===== src/rtl/apb_reg_pkg.sv =====
// Shared definitions for the APB register bridge: FSM states, the register
// address map and the per-address access permissions.
package apb_reg_pkg;

  typedef enum logic [2:0] {
    IDLE    = 3'd0,
    WR_ACC  = 3'd1,
    RD_WAIT = 3'd2,
    RD_ACC  = 3'd3,
    ERR_ACC = 3'd4
  } state_e;

  localparam int REG_A_ADDR = 5;
  localparam int REG_B_ADDR = 10;
  localparam int REG_C_ADDR = 15;
  localparam int REG_D_ADDR = 20;

  typedef enum logic [1:0] {
    PERM_NONE = 2'd0,
    PERM_RW   = 2'd1,
    PERM_WO   = 2'd2,
    PERM_RO   = 2'd3
  } perm_e;

  // Unmapped addresses get PERM_NONE, which no access direction satisfies.
  function automatic logic perm_allows(input perm_e perm, input logic write);
    logic ok;
    ok = 1'b0;
    case (perm)
      PERM_RW: ok = 1'b1;
      PERM_WO: ok = write;
      PERM_RO: ok = !write;
      default: ok = 1'b0;
    endcase
    return ok;
  endfunction

endpackage


===== src/rtl/apb_addr_decode.sv =====
// Combinational address/permission check for the four-entry register map.
// Kept standalone so other APB slaves can share the same map.
module apb_addr_decode
  import apb_reg_pkg::*;
#(
  parameter int ADDR_W = 32
) (
  input  logic [ADDR_W-1:0] PADDR,
  input  logic              PWRITE,
  output logic              legal
);

  localparam logic [ADDR_W-1:0] ADDR_A = ADDR_W'(REG_A_ADDR);
  localparam logic [ADDR_W-1:0] ADDR_B = ADDR_W'(REG_B_ADDR);
  localparam logic [ADDR_W-1:0] ADDR_C = ADDR_W'(REG_C_ADDR);
  localparam logic [ADDR_W-1:0] ADDR_D = ADDR_W'(REG_D_ADDR);

  perm_e perm;

  always_comb begin
    perm = PERM_NONE;
    if (PADDR == ADDR_A)      perm = PERM_RW;
    else if (PADDR == ADDR_B) perm = PERM_RW;
    else if (PADDR == ADDR_C) perm = PERM_WO;
    else if (PADDR == ADDR_D) perm = PERM_RO;
  end

  assign legal = perm_allows(perm, PWRITE);

endmodule


===== src/rtl/apb_reg_bridge.sv =====
// APB3 slave front-end: turns APB transfers into single-cycle register
// strobes, flags illegal accesses with PSLVERR, and adds one read wait state.
module apb_reg_bridge
  import apb_reg_pkg::*;
#(
  parameter int ADDR_W = 32,
  parameter int DATA_W = 32
) (
  input  logic              clk,
  input  logic              rst_n,
  input  logic              PSEL,
  input  logic              PENABLE,
  input  logic              PWRITE,
  input  logic [ADDR_W-1:0] PADDR,
  input  logic [DATA_W-1:0] PWDATA,
  output logic [DATA_W-1:0] PRDATA,
  output logic              PREADY,
  output logic              PSLVERR,
  output logic              reg_wr_en,
  output logic              reg_rd_en,
  output logic [ADDR_W-1:0] reg_addr,
  output logic [DATA_W-1:0] reg_wdata,
  input  logic [DATA_W-1:0] reg_rdata
);

  // Handshake: a transfer starts with a setup cycle (PSEL=1, PENABLE=0) seen
  // in IDLE and completes in the first access cycle where PREADY=1; PSLVERR
  // and PRDATA are meaningful only in that cycle. Dropping PSEL mid-transfer
  // abandons it without completion.
  state_e state_q;
  state_e state_d;
  logic   legal;
  logic   setup;

  apb_addr_decode #(
    .ADDR_W(ADDR_W)
  ) u_addr_decode (
    .PADDR (PADDR),
    .PWRITE(PWRITE),
    .legal (legal)
  );

  assign setup = PSEL && !PENABLE;

  always_ff @(posedge clk) begin
    if (!rst_n) begin
      state_q   <= IDLE;
      reg_addr  <= '0;
      reg_wdata <= '0;
    end else begin
      state_q <= state_d;
      if (state_q == IDLE && setup) begin
        reg_addr  <= PADDR;
        reg_wdata <= PWDATA;
      end
    end
  end

  always_comb begin
    state_d = state_q;
    case (state_q)
      IDLE: begin
        if (setup) begin
          if (!legal)      state_d = ERR_ACC;
          else if (PWRITE) state_d = WR_ACC;
          else             state_d = RD_WAIT;
        end
      end
      RD_WAIT: state_d = PSEL ? RD_ACC : IDLE;
      WR_ACC:  state_d = IDLE;
      RD_ACC:  state_d = IDLE;
      ERR_ACC: state_d = IDLE;
      default: state_d = IDLE;
    endcase
  end

  // Strobes live in the first cycle after setup, so each fires exactly once.
  always_comb begin
    reg_wr_en = 1'b0;
    reg_rd_en = 1'b0;
    PREADY    = 1'b0;
    PSLVERR   = 1'b0;
    PRDATA    = '0;
    case (state_q)
      WR_ACC: begin
        reg_wr_en = 1'b1;
        PREADY    = 1'b1;
      end
      RD_WAIT: reg_rd_en = 1'b1;
      RD_ACC: begin
        PREADY = 1'b1;
        PRDATA = reg_rdata;
      end
      ERR_ACC: begin
        PREADY  = 1'b1;
        PSLVERR = 1'b1;
      end
      default: ;
    endcase
  end

endmodule


===== config.mk =====
export PLATFORM = asap7
export DESIGN_NAME = apb_reg_bridge
export DESIGN_NICKNAME = d
export VERILOG_FILES = /design/src/rtl/apb_reg_pkg.sv /design/src/rtl/apb_addr_decode.sv /design/src/rtl/apb_reg_bridge.sv
export SDC_FILE = /design/constraint.sdc
export NUM_CORES = 1
export LEC_CHECK = 0
export ABC_AREA = 1
export BUFFER_PORTS_ARGS = -buffer_cell BUFx2_ASAP7_75t_R
export CAP_MARGIN = 20
export CORE_MARGIN = 1
export CORE_UTILIZATION = 42
export CORNER = BC
export CTS_CLUSTER_SIZE = 10
export DETAILED_ROUTE_END_ITERATION = 10
export PLACE_DENSITY = 0.78
export SETUP_SLACK_MARGIN = 40.0
export SLEW_MARGIN = 25
export SYNTH_ARGS = -nofsm -noshare
export SYNTH_HDL_FRONTEND = slang
export SYNTH_SLANG_ARGS = --single-unit

===== constraint.sdc =====
# times in ps, capacitances in fF
create_clock -name clk -period 150 [get_ports clk]
set_input_delay 7.5 -clock clk [delete_from_list [all_inputs] [get_ports clk]]
set_output_delay 7.5 -clock clk [all_outputs]
set_load 10 [all_outputs]

===== asap7_excerpts/config.mk =====
# Excerpt of asap7/config.mk
# A value set with ?= is a default, which the design's own settings replace.
export DONT_USE_CELLS          = *x1p*_ASAP7* *xp*_ASAP7*
export DONT_USE_CELLS          += SDF* ICG*
export IO_PLACER_H             ?= M4
export IO_PLACER_V             ?= M5
export PLACE_DENSITY ?= 0.60
export MIN_ROUTING_LAYER       ?= M2
export MIN_CLK_ROUTING_LAYER   ?= M4
export MAX_ROUTING_LAYER       ?= M7

===== asap7_excerpts/tech.lef =====
# Excerpt of asap7/lef/asap7_tech_1x_201209.lef
LAYER M2
  TYPE ROUTING ;
  DIRECTION HORIZONTAL ;
  WIDTH 0.018 ;
  PITCH 0.045 0.036 ;
END M2
LAYER M3
  TYPE ROUTING ;
  DIRECTION VERTICAL ;
  PITCH 0.036 ;
  WIDTH 0.018 ;
END M3
LAYER M4
  TYPE ROUTING ;
  DIRECTION HORIZONTAL ;
  PITCH 0.048 ;
  WIDTH 0.024 ;
END M4
LAYER M5
  TYPE ROUTING ;
  DIRECTION VERTICAL ;
  PITCH 0.048 ;
  WIDTH 0.024 ;
END M5
LAYER M6
  TYPE ROUTING ;
  DIRECTION HORIZONTAL ;
  PITCH 0.064 ;
  WIDTH 0.032 ;
END M6
LAYER M7
  TYPE ROUTING ;
  DIRECTION VERTICAL ;
  PITCH 0.064 ;
  WIDTH 0.032 ;
  TYPE ROUTING ;
  DIRECTION VERTICAL ;
END M7
# Excerpt of asap7/lef/asap7sc7p5t_28_R_1x_220121a.lef
SITE asap7sc7p5t
  CLASS CORE ;
  SIZE 0.054 BY 0.270 ;
END asap7sc7p5t

===== asap7_excerpts/setRC.tcl =====
# Excerpt of asap7/setRC.tcl
# Resistance in kohm and capacitance in fF, per um of wire. Final timing uses extracted values instead.
set_layer_rc -layer M2 -resistance 4.62311E-02 -capacitance 1.84542E-01
set_layer_rc -layer M3 -resistance 3.63251E-02 -capacitance 1.53955E-01
set_layer_rc -layer M4 -resistance 2.03083E-02 -capacitance 1.89434E-01
set_layer_rc -layer M5 -resistance 1.93005E-02 -capacitance 1.71593E-01
set_layer_rc -layer M6 -resistance 1.18619E-02 -capacitance 1.76146E-01
set_layer_rc -layer M7 -resistance 1.25311E-02 -capacitance 1.47030E-01
set_wire_rc -signal -resistance 3.23151E-02 -capacitance 1.73323E-01
set_wire_rc -clock -resistance 5.13971E-02 -capacitance 1.44549E-01

===== asap7_excerpts/cells.lib =====
/* An excerpt, not the whole library; the values are those that the flow read. Cells: for some kinds
   of gate, the type with the most total area after synthesis of the first run. It also covers part
   of the worst setup path after synthesis of the first run. Some of that path's arcs have their
   delay table, with only the index points near the path's slews and loads. Where several tables fit
   an arc's edges, the slowest sets its delay; tables that set no delay on this path are left out.
   The other tables are samples, cut to their first index points. Units and nominal conditions, the
   same in each file, are given once. Other cells, attributes and tables are omitted. */
/* asap7/lib/NLDM/asap7sc7p5t_INVBUF_RVT_FF_nldm_220122.lib.gz */
library (asap7sc7p5t_INVBUF_RVT_FF_nldm_211120) {
  delay_model : table_lookup;
  capacitive_load_unit (1,ff);
  leakage_power_unit : "1pW";
  time_unit : "1ps";
  voltage_unit : "1V";
  nom_temperature : 0;
  nom_voltage : 0.77;
  operating_conditions (PVT_0P77V_0C) {
    process : 1;
    temperature : 0;
    voltage : 0.77;
  }
  lu_table_template (delay_template_7x7_x1) {
    variable_1 : input_net_transition;
    variable_2 : total_output_net_capacitance;
  }
  cell (BUFx12f_ASAP7_75t_R) {
    area : 0.26244;
    pin (Y) {
      direction : output;
      function : "A";
      max_capacitance : 368.64;
      timing () {
        related_pin : "A";
        timing_sense : positive_unate;
        timing_type : combinational;
        cell_fall (delay_template_7x7_x1) {
          index_1 ("10, 20, 40");
          index_2 ("5.76, 11.52, 23.04");
          values ( \
            "13.8548, 15.603, 18.5397", \
            "16.8647, 18.6264, 21.5805", \
            "21.2243, 23.0763, 26.1282" \
          );
        }
      }
    }
    pin (A) {
      direction : input;
      capacitance : 2.60175;
      rise_capacitance : 2.60175;
      fall_capacitance : 2.59691;
    }
  }
  cell (INVx1_ASAP7_75t_R) {
    area : 0.04374;
    leakage_power () {
      value : 32.6162;
    }
    pin (Y) {
      direction : output;
      function : "!A";
      max_capacitance : 46.08;
    }
    pin (A) {
      direction : input;
      capacitance : 0.683716;
      rise_capacitance : 0.683678;
      fall_capacitance : 0.683716;
    }
  }
}
/* asap7/lib/NLDM/asap7sc7p5t_OA_RVT_FF_nldm_211120.lib.gz */
library (asap7sc7p5t_OA_RVT_FF_nldm_211120) {
  lu_table_template (delay_template_7x7_x1) {
    variable_1 : input_net_transition;
    variable_2 : total_output_net_capacitance;
  }
  power_lut_template (power_template_7x7_x1) {
    variable_1 : input_transition_time;
    variable_2 : total_output_net_capacitance;
  }
  cell (OA211x2_ASAP7_75t_R) {
    area : 0.11664;
    leakage_power () {
      value : 109.87;
    }
    pin (Y) {
      direction : output;
      function : "(A1 * B * C) + (A2 * B * C)";
      max_capacitance : 92.16;
      timing () {
        related_pin : "B";
        timing_sense : positive_unate;
        timing_type : combinational;
        when : "(A1 * !A2 * C)";
        cell_rise (delay_template_7x7_x1) {
          index_1 ("10, 20");
          index_2 ("1.44, 2.88, 5.76");
          values ( \
            "21.0047, 23.8775, 28.6563", \
            "23.1398, 26.0131, 30.7879" \
          );
        }
      }
      internal_power () {
        related_pin : "C";
        when : "(!A1 * A2 * B)";
        rise_power (power_template_7x7_x1) {
          index_1 ("5, 10");
          index_2 ("1.44, 2.88, 5.76");
          values ( \
            "0.241871, 0.248194, 0.257926", \
            "0.239628, 0.245737, 0.255553" \
          );
        }
      }
    }
    pin (A1) {
      direction : input;
      capacitance : 0.541166;
      rise_capacitance : 0.536639;
      fall_capacitance : 0.541166;
    }
    pin (A2) {
      direction : input;
      capacitance : 0.570419;
      rise_capacitance : 0.570067;
      fall_capacitance : 0.570419;
    }
    pin (B) {
      direction : input;
      capacitance : 0.437017;
      rise_capacitance : 0.437017;
      fall_capacitance : 0.430291;
    }
    pin (C) {
      direction : input;
      capacitance : 0.447261;
      rise_capacitance : 0.447261;
      fall_capacitance : 0.439142;
    }
  }
}
/* asap7/lib/NLDM/asap7sc7p5t_SIMPLE_RVT_FF_nldm_211120.lib.gz */
library (asap7sc7p5t_SIMPLE_RVT_FF_nldm_250407) {
  lu_table_template (delay_template_7x7) {
    variable_1 : input_net_transition;
    variable_2 : total_output_net_capacitance;
  }
  cell (AND2x2_ASAP7_75t_R) {
    area : 0.08748;
    cell_leakage_power : 91.3895;
    leakage_power () {
      value : 91.3895;
    }
    pin (Y) {
      direction : output;
      function : "(A * B)";
      max_capacitance : 92.16;
    }
    pin (A) {
      direction : input;
      capacitance : 0.565527;
      rise_capacitance : 0.565527;
      fall_capacitance : 0.554236;
    }
    pin (B) {
      direction : input;
      capacitance : 0.577011;
      rise_capacitance : 0.576139;
      fall_capacitance : 0.577011;
    }
  }
  cell (AND3x2_ASAP7_75t_R) {
    area : 0.10206;
    pin (Y) {
      direction : output;
      function : "(A * B * C)";
      max_capacitance : 92.16;
      timing () {
        related_pin : "A";
        timing_sense : positive_unate;
        timing_type : combinational;
        cell_rise (delay_template_7x7) {
          index_1 ("20, 40, 80");
          index_2 ("2.88, 5.76, 11.52");
          values ( \
            "26.776, 31.6239, 40.0569", \
            "31.2559, 36.2005, 44.7001", \
            "37.4083, 42.3086, 50.8737" \
          );
        }
      }
    }
    pin (A) {
      direction : input;
      capacitance : 0.654126;
      rise_capacitance : 0.653265;
      fall_capacitance : 0.654126;
    }
    pin (B) {
      direction : input;
      capacitance : 0.612335;
      rise_capacitance : 0.612335;
      fall_capacitance : 0.60135;
    }
    pin (C) {
      direction : input;
      capacitance : 0.645518;
      rise_capacitance : 0.645518;
      fall_capacitance : 0.633676;
    }
  }
  cell (NAND2x1_ASAP7_75t_R) {
    area : 0.08748;
    cell_leakage_power : 73.0228;
    leakage_power () {
      value : 73.0228;
    }
    pin (Y) {
      direction : output;
      function : "(!A) + (!B)";
      max_capacitance : 46.08;
      timing () {
        related_pin : "B";
        timing_sense : negative_unate;
        timing_type : combinational;
        cell_rise (delay_template_7x7) {
          index_1 ("5, 10");
          index_2 ("0.72, 1.44");
          values ( \
            "6.22961, 8.31209", \
            "7.80387, 9.91639" \
          );
        }
      }
    }
    pin (A) {
      direction : input;
      capacitance : 1.07898;
      rise_capacitance : 1.07898;
      fall_capacitance : 1.04531;
    }
    pin (B) {
      direction : input;
      capacitance : 1.08055;
      rise_capacitance : 1.07894;
      fall_capacitance : 1.08055;
    }
  }
  cell (NAND2x2_ASAP7_75t_R) {
    area : 0.1458;
    pin (Y) {
      direction : output;
      function : "(!A) + (!B)";
      max_capacitance : 92.16;
      timing () {
        related_pin : "B";
        timing_sense : negative_unate;
        timing_type : combinational;
        cell_fall (delay_template_7x7) {
          index_1 ("10, 20");
          index_2 ("2.88, 5.76");
          values ( \
            "8.18775, 11.2237", \
            "10.1078, 13.9841" \
          );
        }
      }
    }
    pin (A) {
      direction : input;
      capacitance : 2.09909;
      rise_capacitance : 2.09909;
      fall_capacitance : 2.03619;
    }
    pin (B) {
      direction : input;
      capacitance : 2.22176;
      rise_capacitance : 2.21795;
      fall_capacitance : 2.22176;
    }
  }
}
/* asap7/lib/NLDM/asap7sc7p5t_SEQ_RVT_FF_nldm_220123.lib */
library (asap7sc7p5t_SEQ_RVT_FF_nldm_220123) {
  lu_table_template (delay_template_7x7) {
    variable_1 : input_net_transition;
    variable_2 : total_output_net_capacitance;
  }
  power_lut_template (passive_power_template_7x1) {
    variable_1 : input_transition_time;
  }
  cell (DFFHQNx1_ASAP7_75t_R) {
    area : 0.2916;
    leakage_power () {
      value : 150.698;
    }
    pin (QN) {
      direction : output;
      function : "IQN";
      max_capacitance : 46.08;
      timing () {
        related_pin : "CLK";
        timing_sense : non_unate;
        timing_type : rising_edge;
        cell_rise (delay_template_7x7) {
          index_1 ("5, 10");
          index_2 ("2.88, 5.76");
          values ( \
            "42.5329, 51.6495", \
            "44.0722, 53.2093" \
          );
        }
      }
    }
    pin (CLK) {
      direction : input;
      capacitance : 0.52201;
      rise_capacitance : 0.517449;
      fall_capacitance : 0.52201;
      internal_power () {
        when : "(!D * !QN)";
        fall_power (passive_power_template_7x1) {
          index_1 ("5, 10");
          values ( \
            "0.729938, 0.724046" \
          );
        }
      }
    }
    pin (D) {
      direction : input;
      capacitance : 0.62135;
      rise_capacitance : 0.62135;
      fall_capacitance : 0.619256;
    }
    ff (IQN,IQNN) {
      clocked_on : "CLK";
      next_state : "!D";
    }
  }
}

; Cells and area after synthesis of the first run, for the excerpt's cell types
[synth_cells_by_type]
columns = cell_type, n, area_um2
row1 = DFFHQNx1, 67, 19.537
row2 = OA211x2, 64, 7.465
row3 = NAND2x1, 78, 6.823
row4 = INVx1, 76, 3.324
row5 = AND2x2, 35, 3.062
row6 = BUFx12f, 6, 1.575
row7 = NAND2x2, 1, 0.146
row8 = AND3x2, 1, 0.102
row9 = other types (12), 56, 5.570
row10 = total, 384, 47.604

; Worst setup path after synthesis of the first run, arc by arc
; No wires, ideal clock.
[synth_path_start]
kind = flip-flop to flip-flop
launch_clock_arrival_ps = 0.0
[synth_arcs]
columns = cell_type, pins, edge_in_out, input_transition_ps, fanout, load_cap_fF, cell_delay_ps, t_out_ps
row1 = DFFHQNx1, CLK to QN, rise to rise, 0.0, 5, 4.02, 44.6, 44.6
row2 = AND3x2, A to Y, rise to rise, 32.3, 4, 3.97, 31.4, 76.0
row3 = NAND2x2, B to Y, rise to fall, 18.3, 3, 4.50, 11.9, 87.8
row4 = BUFx12f, A to Y, fall to fall, 15.7, 10, 18.43, 19.1, 107.0
row5 = BUFx12f, A to Y, fall to fall, 12.9, 10, 10.81, 16.3, 123.2
row6 = NAND2x1, B to Y, fall to rise, 9.1, 1, 0.44, 6.7, 129.9
row7 = OA211x2, B to Y, rise to rise, 11.0, 1, 0.62, 19.6, 149.5
[synth_path_end]
t_arrival_ps = 149.5
required_ps = 134.8
slack_ps = -14.7

==> impl_results.md, run 1 <==
* Status: finished with violations
* Failing checks: negative setup slack
* Final min period at approximately 210 ps
* Synth Warn # at 1
* Post-DR wirelength/cell at 2.28 um
* Largest net degree at the start of global routing at 28
* Final wirelength at just over 2 mm
* IR drop worst, VDD at around 9.5 mV
* Post-synthesis cell count at ~380
* Max_slew headroom at between 80% and 90%
* Post-DRT Antenna Nets at 0
* Post-synth top flop: DFFHQNx1
* Via count at 5,522
* RSZ-0062 raised after global routing: true
* Top cells by area in the synthesized netlist: DFFHQNx1 41%, OA211x2 16%, NAND2x1 14%, INVx1 7.0%, AND2x2 6.4%
* Slowest cell delay on critical path at approximately 43 ps
* Sequential fraction of the synthesis area at between 40% and 50%
* Synthesis-to-finish area growth at 104%
* Measured slew at the worst slew-check pin at between 50 and 60 ps
* Routed wl M3 at ~1 mm
* Seq cells post-synth at 67
* Initial Util at approximately 43%
* Data required time of the worst path at between 100 and 150 ps
* DR WL M4 at 266 um
* Gpl congestion at 0.549
* Synth top area share at 41.0%
* Fin crit share at 138%
* Die span in x at between 10 and 15 um
* Area of the multi-input gates at roughly 24 um^2
* Net Count, Synth at around 490
* Worst hold path class: input port to flop
* DRC Markers at 0
* R2R cell count at 8
* Final setup skew at ~3.0 ps
* 1st-iter DRT viols at between 70 and 80
* IO buf count at 200
* Critical R2R Capture: reg_addr[25]
* Power per standard cell area at around 21,000 nW/um^2
* Clock root cell: BUFx2
* Max-slew violation count at 0
* Ant. Diodes at 0
* M2 Routed Length at approximately 670 um
* Placed Instances at between 600 and 700
* Critical path, cell by cell: INVx1 -> NAND2x1 -> NOR2x2 -> BUFx6f -> AND2x4 -> BUFx12f
* Worst skew pair latency at 46 ps
* Worst-path clk slew at about 29 ps
* I/O Pins at between 200 and 250
* Filler instances at 362
* Die footprint at 160 um^2
* Final Hold Fails at 0
* Core area at roughly 110 um^2
* Fraction of registers with async set/reset at 0%
* Clock buffer depth at 2
* CTS tree: built
* Most numerous cell in the Yosys netlist: NAND2x1
* Vias in the first global route at approximately 5,400
* Critical Path Slowest Stage Cell: DFFHQNx1
* WP data arrival at about 200 ps
* Number of core rows at 39
* Post-route cell area at about 100 um^2
* Bufs and invs on worst path at 3
* CP Launch Point: state_q[0]
* CP startpoint kind: flop
* Final setup viols at 100
* Fmax at just under 5000 MHz
* Share of cells above drive strength 1 at about 69%
* CP top delay family: simple AND/OR/NAND/NOR gates
* CTS sink count at 67
* Grt ovf at 0
* Syn Std Cell Area at approximately 48 um^2
* Netlist cell types at 20
* Cell taking the most area after synthesis: DFFHQNx1
* DR pass1 iterations at 4
* Leak Pwr at 80.0 nW
* Setup crit end: PRDATA[23]
* Max-Cap Viols at 0
* Via-per-instance ratio at 6.14
* HPWL after DPL at roughly 910 um
* Avg Cell Area, Syn at about 0.12 um^2
* First-pass GRT wire length at around 2.8 mm
* Nets at just over 900
* Worst-path fanout max at 8
* CTS HTree Levels at 3
* Worst setup EP type: output pin
* Area after DPL at between 60 and 70 um^2
* Worst Hold Depth at 4
* Critical setup path kind: flop to output pin
* Crit path depth at 6
* TritonCTS Buffers at 9
* Flop2flop setup slack at -29 ps
* Die Ht at 12.6 um
* Post-Layout Cell Count at 899
* Most frequent cells after synthesis: 78 x NAND2x1, 76 x INVx1, 67 x DFFHQNx1, 64 x OA211x2, 35 x AND2x2
* Sequential Area at 19.6 um^2
* Tot GR Track Use at 13.9%
* Setup WS post-layout at -56.4 ps
* Reg2Reg Launch Point: state_q[2]
[metal layers]
layer / vias to the layer above / track usage [%]
M7: - / 0
M6: 0 / 0
M5: 2 / 4.97
M4: 93 / 5.28
M3: 506 / 29.2
M2: 2857 / 28.1
M1: 2064 / -
[state kept, by name, indices dropped and copies added, names as in the netlist]
| name | cells |
|---|---|
| reg_addr | 32 |
| reg_wdata | 32 |
| state_q | 3 |
[per-stage QoR]
step                      total power [mW]  setup WS (ps)  hold slack, ps  util (%)  TNS (ps)
after floorplan                       1.12          -10.1            15.9         -      -549
after global placement                1.24          -15.8            29.9      58.2     -1238
after detailed placement              1.25          -18.3            30.1      58.2     -1469
after CTS                             1.96          -49.7           0.520      83.1     -2620
after global routing                  2.06          -63.5          -0.141      87.1     -3658
final                                 2.02          -56.4            2.19      87.1     -3242
[layout make-up]
cell class              count  area share, %
repair buffers            445           47.8
clock inverters             2          0.150
inverters                  76           3.45
multi-input cells         217           24.5
clock buffers              14           1.64
flip-flops and latches     67           20.1
well taps                  78           2.34
[report_power, final]
part	leakage, nW	internal (mW)	switching [mW]
sequential	10.9	0.726	0.0295
clock	1.35	0.254	0.263
combinational	67.7	0.378	0.369
[worst register-to-register path: stages (launching register included)]
cell      delay, ps
DFFHQNx2         47
BUFx3            19
AND3x4           22
NAND2x2          10
BUFx6f           18
BUFx3            14
BUFx3            15
NAND2x1           8
OA211x2          19
[cell families after synthesis]
family | synth area share, %
AND/OR/NAND/NOR | 27.4
buffers and inverters | 13.7
AO/OA/AOI/OAI | 17.9
flip-flops | 41.0
[layout by cell type (no fill, tap or decap), types with 4 or more instances in the layout]
master	instances
INVx1	75
BUFx12f	30
BUFx3	86
NOR2x1	21
AND2x4	32
OA211x2	64
NAND3x1	4
NAND2x1	77
DFFHQNx1	66
BUFx2	250
BUFx6f	83
BUFx4f	4
[repair_timing]
| item | 4_1_cts | 5_1_grt |
|---|---|---|
| resized for setup | 335 | 21 |
| pin swaps | 4 | 4 |
| endpoints found under the setup margin | 167 | 167 |
| hold endpoints to repair | 67 | 8 |
| gates cloned | 7 | 0 |
| setup buffers | 62 | 24 |
| hold buffers | 133 | 8 |
[worst min-delay path by stage]
stage | from | end
4_1_cts | PWDATA[11] | reg_wdata[11]
5_1_grt | PWDATA[13] | reg_wdata[13]
3_3_place_gp | PWDATA[28] | reg_wdata[28]
2_1_floorplan | PSEL | state_q[0]
3_5_place_dp | PWDATA[11] | reg_wdata[11]
6_report | PWDATA[12] | reg_wdata[12]
Note: power is estimated with default switching activity, not from simulation.
==> run 2: changes to the inputs <==
--- a/config.mk
+++ b/config.mk
@@ -10,3 +10,2 @@
 export CAP_MARGIN = 20
-export CORE_MARGIN = 1
 export CORE_UTILIZATION = 42
@@ -15,2 +14,3 @@
 export DETAILED_ROUTE_END_ITERATION = 10
+export GPL_TIMING_DRIVEN = 0
 export PLACE_DENSITY = 0.78
==> constraint.sdc (replaced) <==
# times in ps, capacitances in fF
create_clock -name clk -period 150 [get_ports clk]
set_input_delay 15 -clock clk [delete_from_list [all_inputs] [get_ports clk]]
set_output_delay 15 -clock clk [all_outputs]
set_load 10 [all_outputs]
==> impl_results.md, run 2 (synthesis gave the netlist of run 1 again) <==
* WP data arrival at 198 ps (about the same)
* Die span in x at 12.6 um (unchanged)
* Tot GR Track Use at 16.1% (+2.2 points)
* Max-slew violation count at 0 (unchanged)
* Final setup viols at 103 (+3.0%)
* Filler instances at 224 (-38%)
* Vias in the first global route at 5,638 (+4.9%)
* Leak Pwr at 90.0 nW (+12%)
* Worst hold path class: input port to flop
* Worst-path clk slew at 31 ps (+3 ps)
* Commonest non-fill, non-tap cells in the layout: 240 x BUFx2, 92 x BUFx6f, 89 x BUFx3
* Via-per-instance ratio at 6.71 (+9.3%)
* Setup WS post-layout at -63.4 ps (-6.99 ps)
* Status: finished with violations
* DR pass1 iterations at 4 (unchanged)
* Max_slew headroom at 87.6% (+3.3 points)
* Max-Cap Viols at 0 (unchanged)
* Top flop regs: reg_addr: 32 flops, reg_wdata: 32 flops, state_q: 3 flops
* Clock root cell: BUFx2
* Gpl congestion at 0.549 (about the same)
* CTS sink count at 67 (unchanged)
* Post-route cell area at 104 um^2 (+7.6%)
* CP startpoint kind: flop
* 1st-iter DRT viols at 92 (+18%)
* Post-DR wirelength/cell at 2.77 um (+22%)
* HPWL after DPL at 955 um (+4.9%)
* Failing checks: negative setup slack
* Share of cells above drive strength 1 at 76.9% (+7.6 points)
* Power Total at 2.19 mW (+8.3%)
* Clock buffer depth at 2 (unchanged)
* CTS HTree Levels at 3 (unchanged)
* Via count at 6,129 (+11%)
* Worst-path fanout max at 7 (-1)
* Commonest non-fill, non-tap cell in the layout: BUFx2
* Post-DRT Antenna Nets at 0 (unchanged)
* Final min period at 213 ps (+6.99 ps)
* DRC Markers at 0 (unchanged)
* Measured slew at the worst slew-check pin at 39.7 ps (-10.6 ps)
* Fmax at 4690 MHz (-3.3%)
* Number of core rows at 39 (unchanged)
* First-pass GRT wire length at 3.21 mm (+13%)
* Die Ht at 12.6 um (unchanged)
* Critical path, cell by cell: INVx2 -> NAND2x2 -> NOR2x2 -> BUFx6f -> AND2x4 -> BUFx12f
* Area after DPL at 66.7 um^2 (+2.9%)
* Critical setup path kind: flop to output pin
* Synthesis-to-finish area growth at 119%
* Data required time of the worst path at 135 ps (-7 ps)
* Worst setup EP type: output pin
* Initial Util at 42.7% (unchanged)
* Critical Path Slowest Stage Cell: DFFHQNx1
* CTS tree: built
* RSZ-0062 raised after global routing: true
* Nets at 931 (+1.5%)
* I/O Pins at 201 (unchanged)
* IO buf count at 199 (-0.50%)
* IR drop worst, VDD at 12.2 mV (+28%)
* Flop2flop setup slack at -49 ps (-20 ps)
* Final wirelength at 2.53 mm (+23%)
* Die footprint at 160 um^2 (unchanged)
* Worst skew pair latency at 50 ps (+4 ps)
* Ant. Diodes at 0 (unchanged)
* Slowest cell delay on critical path at 47 ps (+4 ps)
* Power per standard cell area at 20,900 nW/um^2 (+0.71%)
* TritonCTS Buffers at 9 (unchanged)
* Final Hold Fails at 0 (unchanged)
* Grt ovf at 0 (unchanged)
* Fin crit share at 142% (+4.7 points)
* Final setup skew at 6.56 ps (+3.59 ps)
* Core area at 111 um^2 (unchanged)
* Largest net degree at the start of global routing at 13 (-54%)
[run 2: cell count changes in the layout (fill, tap and decap cells not counted), moves of 3 or more]
cell | before | now
BUFx4f | 4 | 1
INVx2 | 0 | 3
BUFx12f | 30 | 46
BUFx2 | 250 | 240
BUFx3 | 86 | 89
BUFx6f | 83 | 92
NAND2x2 | 2 | 56
NAND2x1 | 77 | 23
[run 2: area by class of cell]
cell class / count / area, um^2 / share of cell area [%]
multi-input combinational: 217 / 27.1 / 26.0
clock inverter: 4 / 0.321 / 0.307
tap: 78 / 2.27 / 2.18
buffer: 24 / 4.13 / 3.95
clock buffer: 12 / 1.56 / 1.49
inverter: 76 / 3.37 / 3.22
sequential: 67 / 19.6 / 18.7
timing repair buffer: 435 / 46.1 / 44.1
[run 2: path summary, 6_finish.rpt]
| path | startpoint | endpoint | cells after the start |
|---|---|---|---|
| worst max-delay path | state_q[0] | PRDATA[27] | 6 |
| worst min register to register | reg_addr[22] | reg_addr[22] | 2 |
| worst max register to register | state_q[1] | reg_wdata[24] | 8 |
| worst min-delay path | PADDR[2] | reg_addr[2] | 3 |
[run 2: critical path, delay by kind of cell (launching register included)]
| family | cells | cell delay [ps] |
|---|---|---|
| buf+inv | 3 | 47 |
| flops | 1 | 47 |
| simple gates | 3 | 50 |
[run 2: repair_timing]
action / CTS / global route
hold buffers: 123 / 2
pin swaps: 9 / 5
cloned: 14 / 0
setup buffers: 69 / 28
hold endpoints to repair: 67 / 2
setup endpoints to repair: 167 / 167
resized for setup: 391 / 57
[run 2: per-layer routing]
metal | GRT usage (%) | wire length, um | vias to the layer above
M2 | 30.7 | 762 | 3191
M5 | 7.14 | 148 | 2
M3 | 35.1 | 1310 | 666
M6 | 0 | 0 | 0
M4 | 5.23 | 306 | 179
M1 | - | - | 2091
M7 | 0 | 0 | -
[run 2: where the power goes]
part           switching, mW  internal, mW
Combinational          0.425         0.434
Clock                  0.292         0.277
Sequential            0.0332         0.726
Total                  0.750          1.44
[run 2: stage by stage]
step	utilization, %	hold slack (ps)	setup WS (ps)	setup TNS [ps]	std cells
2_1_floorplan	-	23.4	-10.1	-828	384
3_3_place_gp	59.8	37.4	-33.1	-2018	661
3_5_place_dp	59.8	37.5	-36.3	-2216	661
4_1_cts	88.2	0.190	-51.4	-3771	883
5_1_grt	93.7	-0.675	-69.6	-5429	913
6_report	93.7	1.35	-63.4	-5064	913
==> run 3: changes to the inputs <==
- CORE_MARGIN: not set -> 2.5
==> impl_results.md, run 3 (synthesis gave the netlist of run 1 again) <==
* HPWL after DPL at 1.26 mm (+32%)
* R2R cell count at 9 (+1)
* Worst-path fanout max at 8 (+1)
* Final wirelength at 2.99 mm (+18%)
* Area of the multi-input gates at 24.3 um^2 (-10%)
* Via count at 6,323 (+3.2%)
* Synthesis-to-finish area growth at 113%
* Power per standard cell area at 20,900 nW/um^2 (-0.36%)
* Worst hold path class: input port to flop
* Vias in the first global route at 5,500 (-2.4%)
* Worst Hold Depth at 3 (unchanged)
* Layout Utilization at 93.6% (-0.14 points)
* Post-DRT Antenna Nets at 0 (unchanged)
* Commonest non-fill, non-tap cell in the layout: BUFx2
* IR drop worst, VDD at 10.9 mV (-11%)
* Leak Pwr at 87.7 nW (-2.6%)
* CTS tree: built
* Via-per-instance ratio at 7.00 (+4.3%)
* Measured slew at the worst slew-check pin at 38.6 ps (-1.11 ps)
* Grt ovf at 0 (unchanged)
* Fmax at 4650 MHz (-0.83%)
* Ant. Diodes at 0 (unchanged)
* Worst skew pair latency at 49 ps (about the same)
* Routed wl M3 at 1.53 mm (+17%)
* Max-Cap Viols at 0 (unchanged)
* Commonest non-fill, non-tap cells in the layout: 239 x BUFx2, 87 x BUFx6f, 81 x BUFx3
* Sequential Area at 19.6 um^2 (unchanged)
* Int Pwr at 1.37 mW (-4.4%)
* Clock root cell: BUFx2
* I/O Pins at 201 (unchanged)
* Worst-path clk slew at 31 ps (about the same)
* Switching pwr at 0.747 mW (-0.45%)
* WP data arrival at 200 ps (+2 ps)
* Setup WS post-layout at -65.2 ps (-1.78 ps)
* Final setup skew at 4.40 ps (-2.16 ps)
* Die span in x at 15.6 um (+24%)
* Critical setup path kind: flop to output pin
* Net switching fraction of the power at 35.2% (+0.92 points)
* RSZ-0062 raised after global routing: true
* Failing checks: negative setup slack
* DRC Markers at 0 (unchanged)
* Die Ht at 15.6 um (+24%)
* Final Hold Fails at 0 (unchanged)
* Die footprint at 245 um^2 (+53%)
* Nets at 924 (-0.75%)
* Final min period at 215 ps (+1.78 ps)
* Max_slew headroom at 87.9% (+0.35 points)
* Clock Power Share at 25.4% (-0.6 points)
* CTS HTree Levels at 3 (unchanged)
* Clock buffer depth at 2 (unchanged)
* Final setup viols at 104 (+0.97%)
* CP startpoint kind: flop
* TritonCTS Buffers at 9 (unchanged)
* Max-slew violation count at 0 (unchanged)
* WHS at 0.0727 ps (-1.28 ps)
* Status: finished with violations
* Flop pwr share at 35.9% (+1.2 points)
* Share of cells above drive strength 1 at 70.9% (-6.0 points)
* 1st-iter DRT viols at 143 (+55%)
* Largest net degree at the start of global routing at 13 (unchanged)
* CTS sink count at 67 (unchanged)
* Tot GR Track Use at 11.4% (-4.7 points)
* M2 Routed Length at 759 um (-0.39%)
* Initial Util at 43.8% (+1.1 points)
* Data required time of the worst path at 135 ps (about the same)
* Core area at 109 um^2 (-2.6%)
* Worst setup EP type: output pin
* Fin crit share at 143% (+1.2 points)
* First-pass GRT wire length at 3.42 mm (+6.4%)
* IO buf count at 199 (unchanged)
* Post-Route Setup TNS at -5466 ps (-401 ps)
* DR pass1 iterations at 4 (unchanged)
* Power Total at 2.12 mW (-3.1%)
* Filler instances at 239 (+6.7%)
* Post-DR wirelength/cell at 3.31 um (+20%)
* Gpl congestion at 0.524 (-4.5%)
* Top flop regs: reg_addr: 32 flops, reg_wdata: 32 flops, state_q: 3 flops
* Number of core rows at 38 (-2.6%)
* Combinational power share at 38.7% (-0.6 points)
* DR WL M4 at 422 um (+38%)
==> run 3: final timing paths <==
| check | endpoint | from | slack, ps |
|---|---|---|---|
| max | PRDATA[12] | state_q[0] | -65 |
| min | reg_addr[4] | PADDR[4] | 0.07 |
| max reg2reg | reg_addr[0] | state_q[1] | -58 |
| min reg2reg | reg_addr[16] | reg_addr[16] | 61 |
==> run 3: per-layer routing <==
layer	part of all wire, %	track usage [%]
M4	14	5.56
M7	0	0
M3	51	24.7
M5	9.3	6.07
M6	0	0
M2	25	18.9
==> run 3: what timing repair did <==
item                       in CTS  in global routing
pin swaps                       4                  6
resized for setup             356                 56
setup endpoints to repair     167                167
gates cloned                    4                 11
hold buffers                  122                  2
hold endpoints to repair       67                  2
setup buffers                  68                 22
==> run 3: metrics by stage <==
stage | area, um^2 | setup WS (ps) | cells
2_1_floorplan | 49.9 | -10.1 | 384
3_3_place_gp | 66.6 | -33.7 | 659
3_5_place_dp | 66.6 | -37.0 | 659
4_1_cts | 95.4 | -52.7 | 868
5_1_grt | 102 | -69.5 | 903
6_report | 102 | -65.2 | 903
==> run 3: layout make-up <==
class / instances / area share [%]
Buffer: 24 / 4.55
Clock buffer: 11 / 1.31
Tap cell: 76 / 2.18
Multi-Input combinational cell: 217 / 24.0
Inverter: 76 / 3.33
Sequential cell: 67 / 19.3
Clock inverter: 4 / 0.359
Timing Repair Buffer: 428 / 45.1
==> run 3: worst max-delay path: stages, from the launching register on <==
cell	delay (ps)
DFFHQNx1	49
INVx2	12
NAND2x2	13
NOR2x2	21
BUFx6f	22
AND2x4	15
BUFx12f	14
==> run 3: power by group through the flow <==
| stage | clock network, mW | logic [mW] | registers (mW) |
|---|---|---|---|
| floorplan | 0 | 0.342 | 0.781 |
| global placement | 0 | 0.483 | 0.784 |
| detailed placement | 0 | 0.485 | 0.784 |
| CTS | 0.508 | 0.708 | 0.752 |
| global route | 0.545 | 0.832 | 0.761 |
| finish | 0.539 | 0.821 | 0.760 |
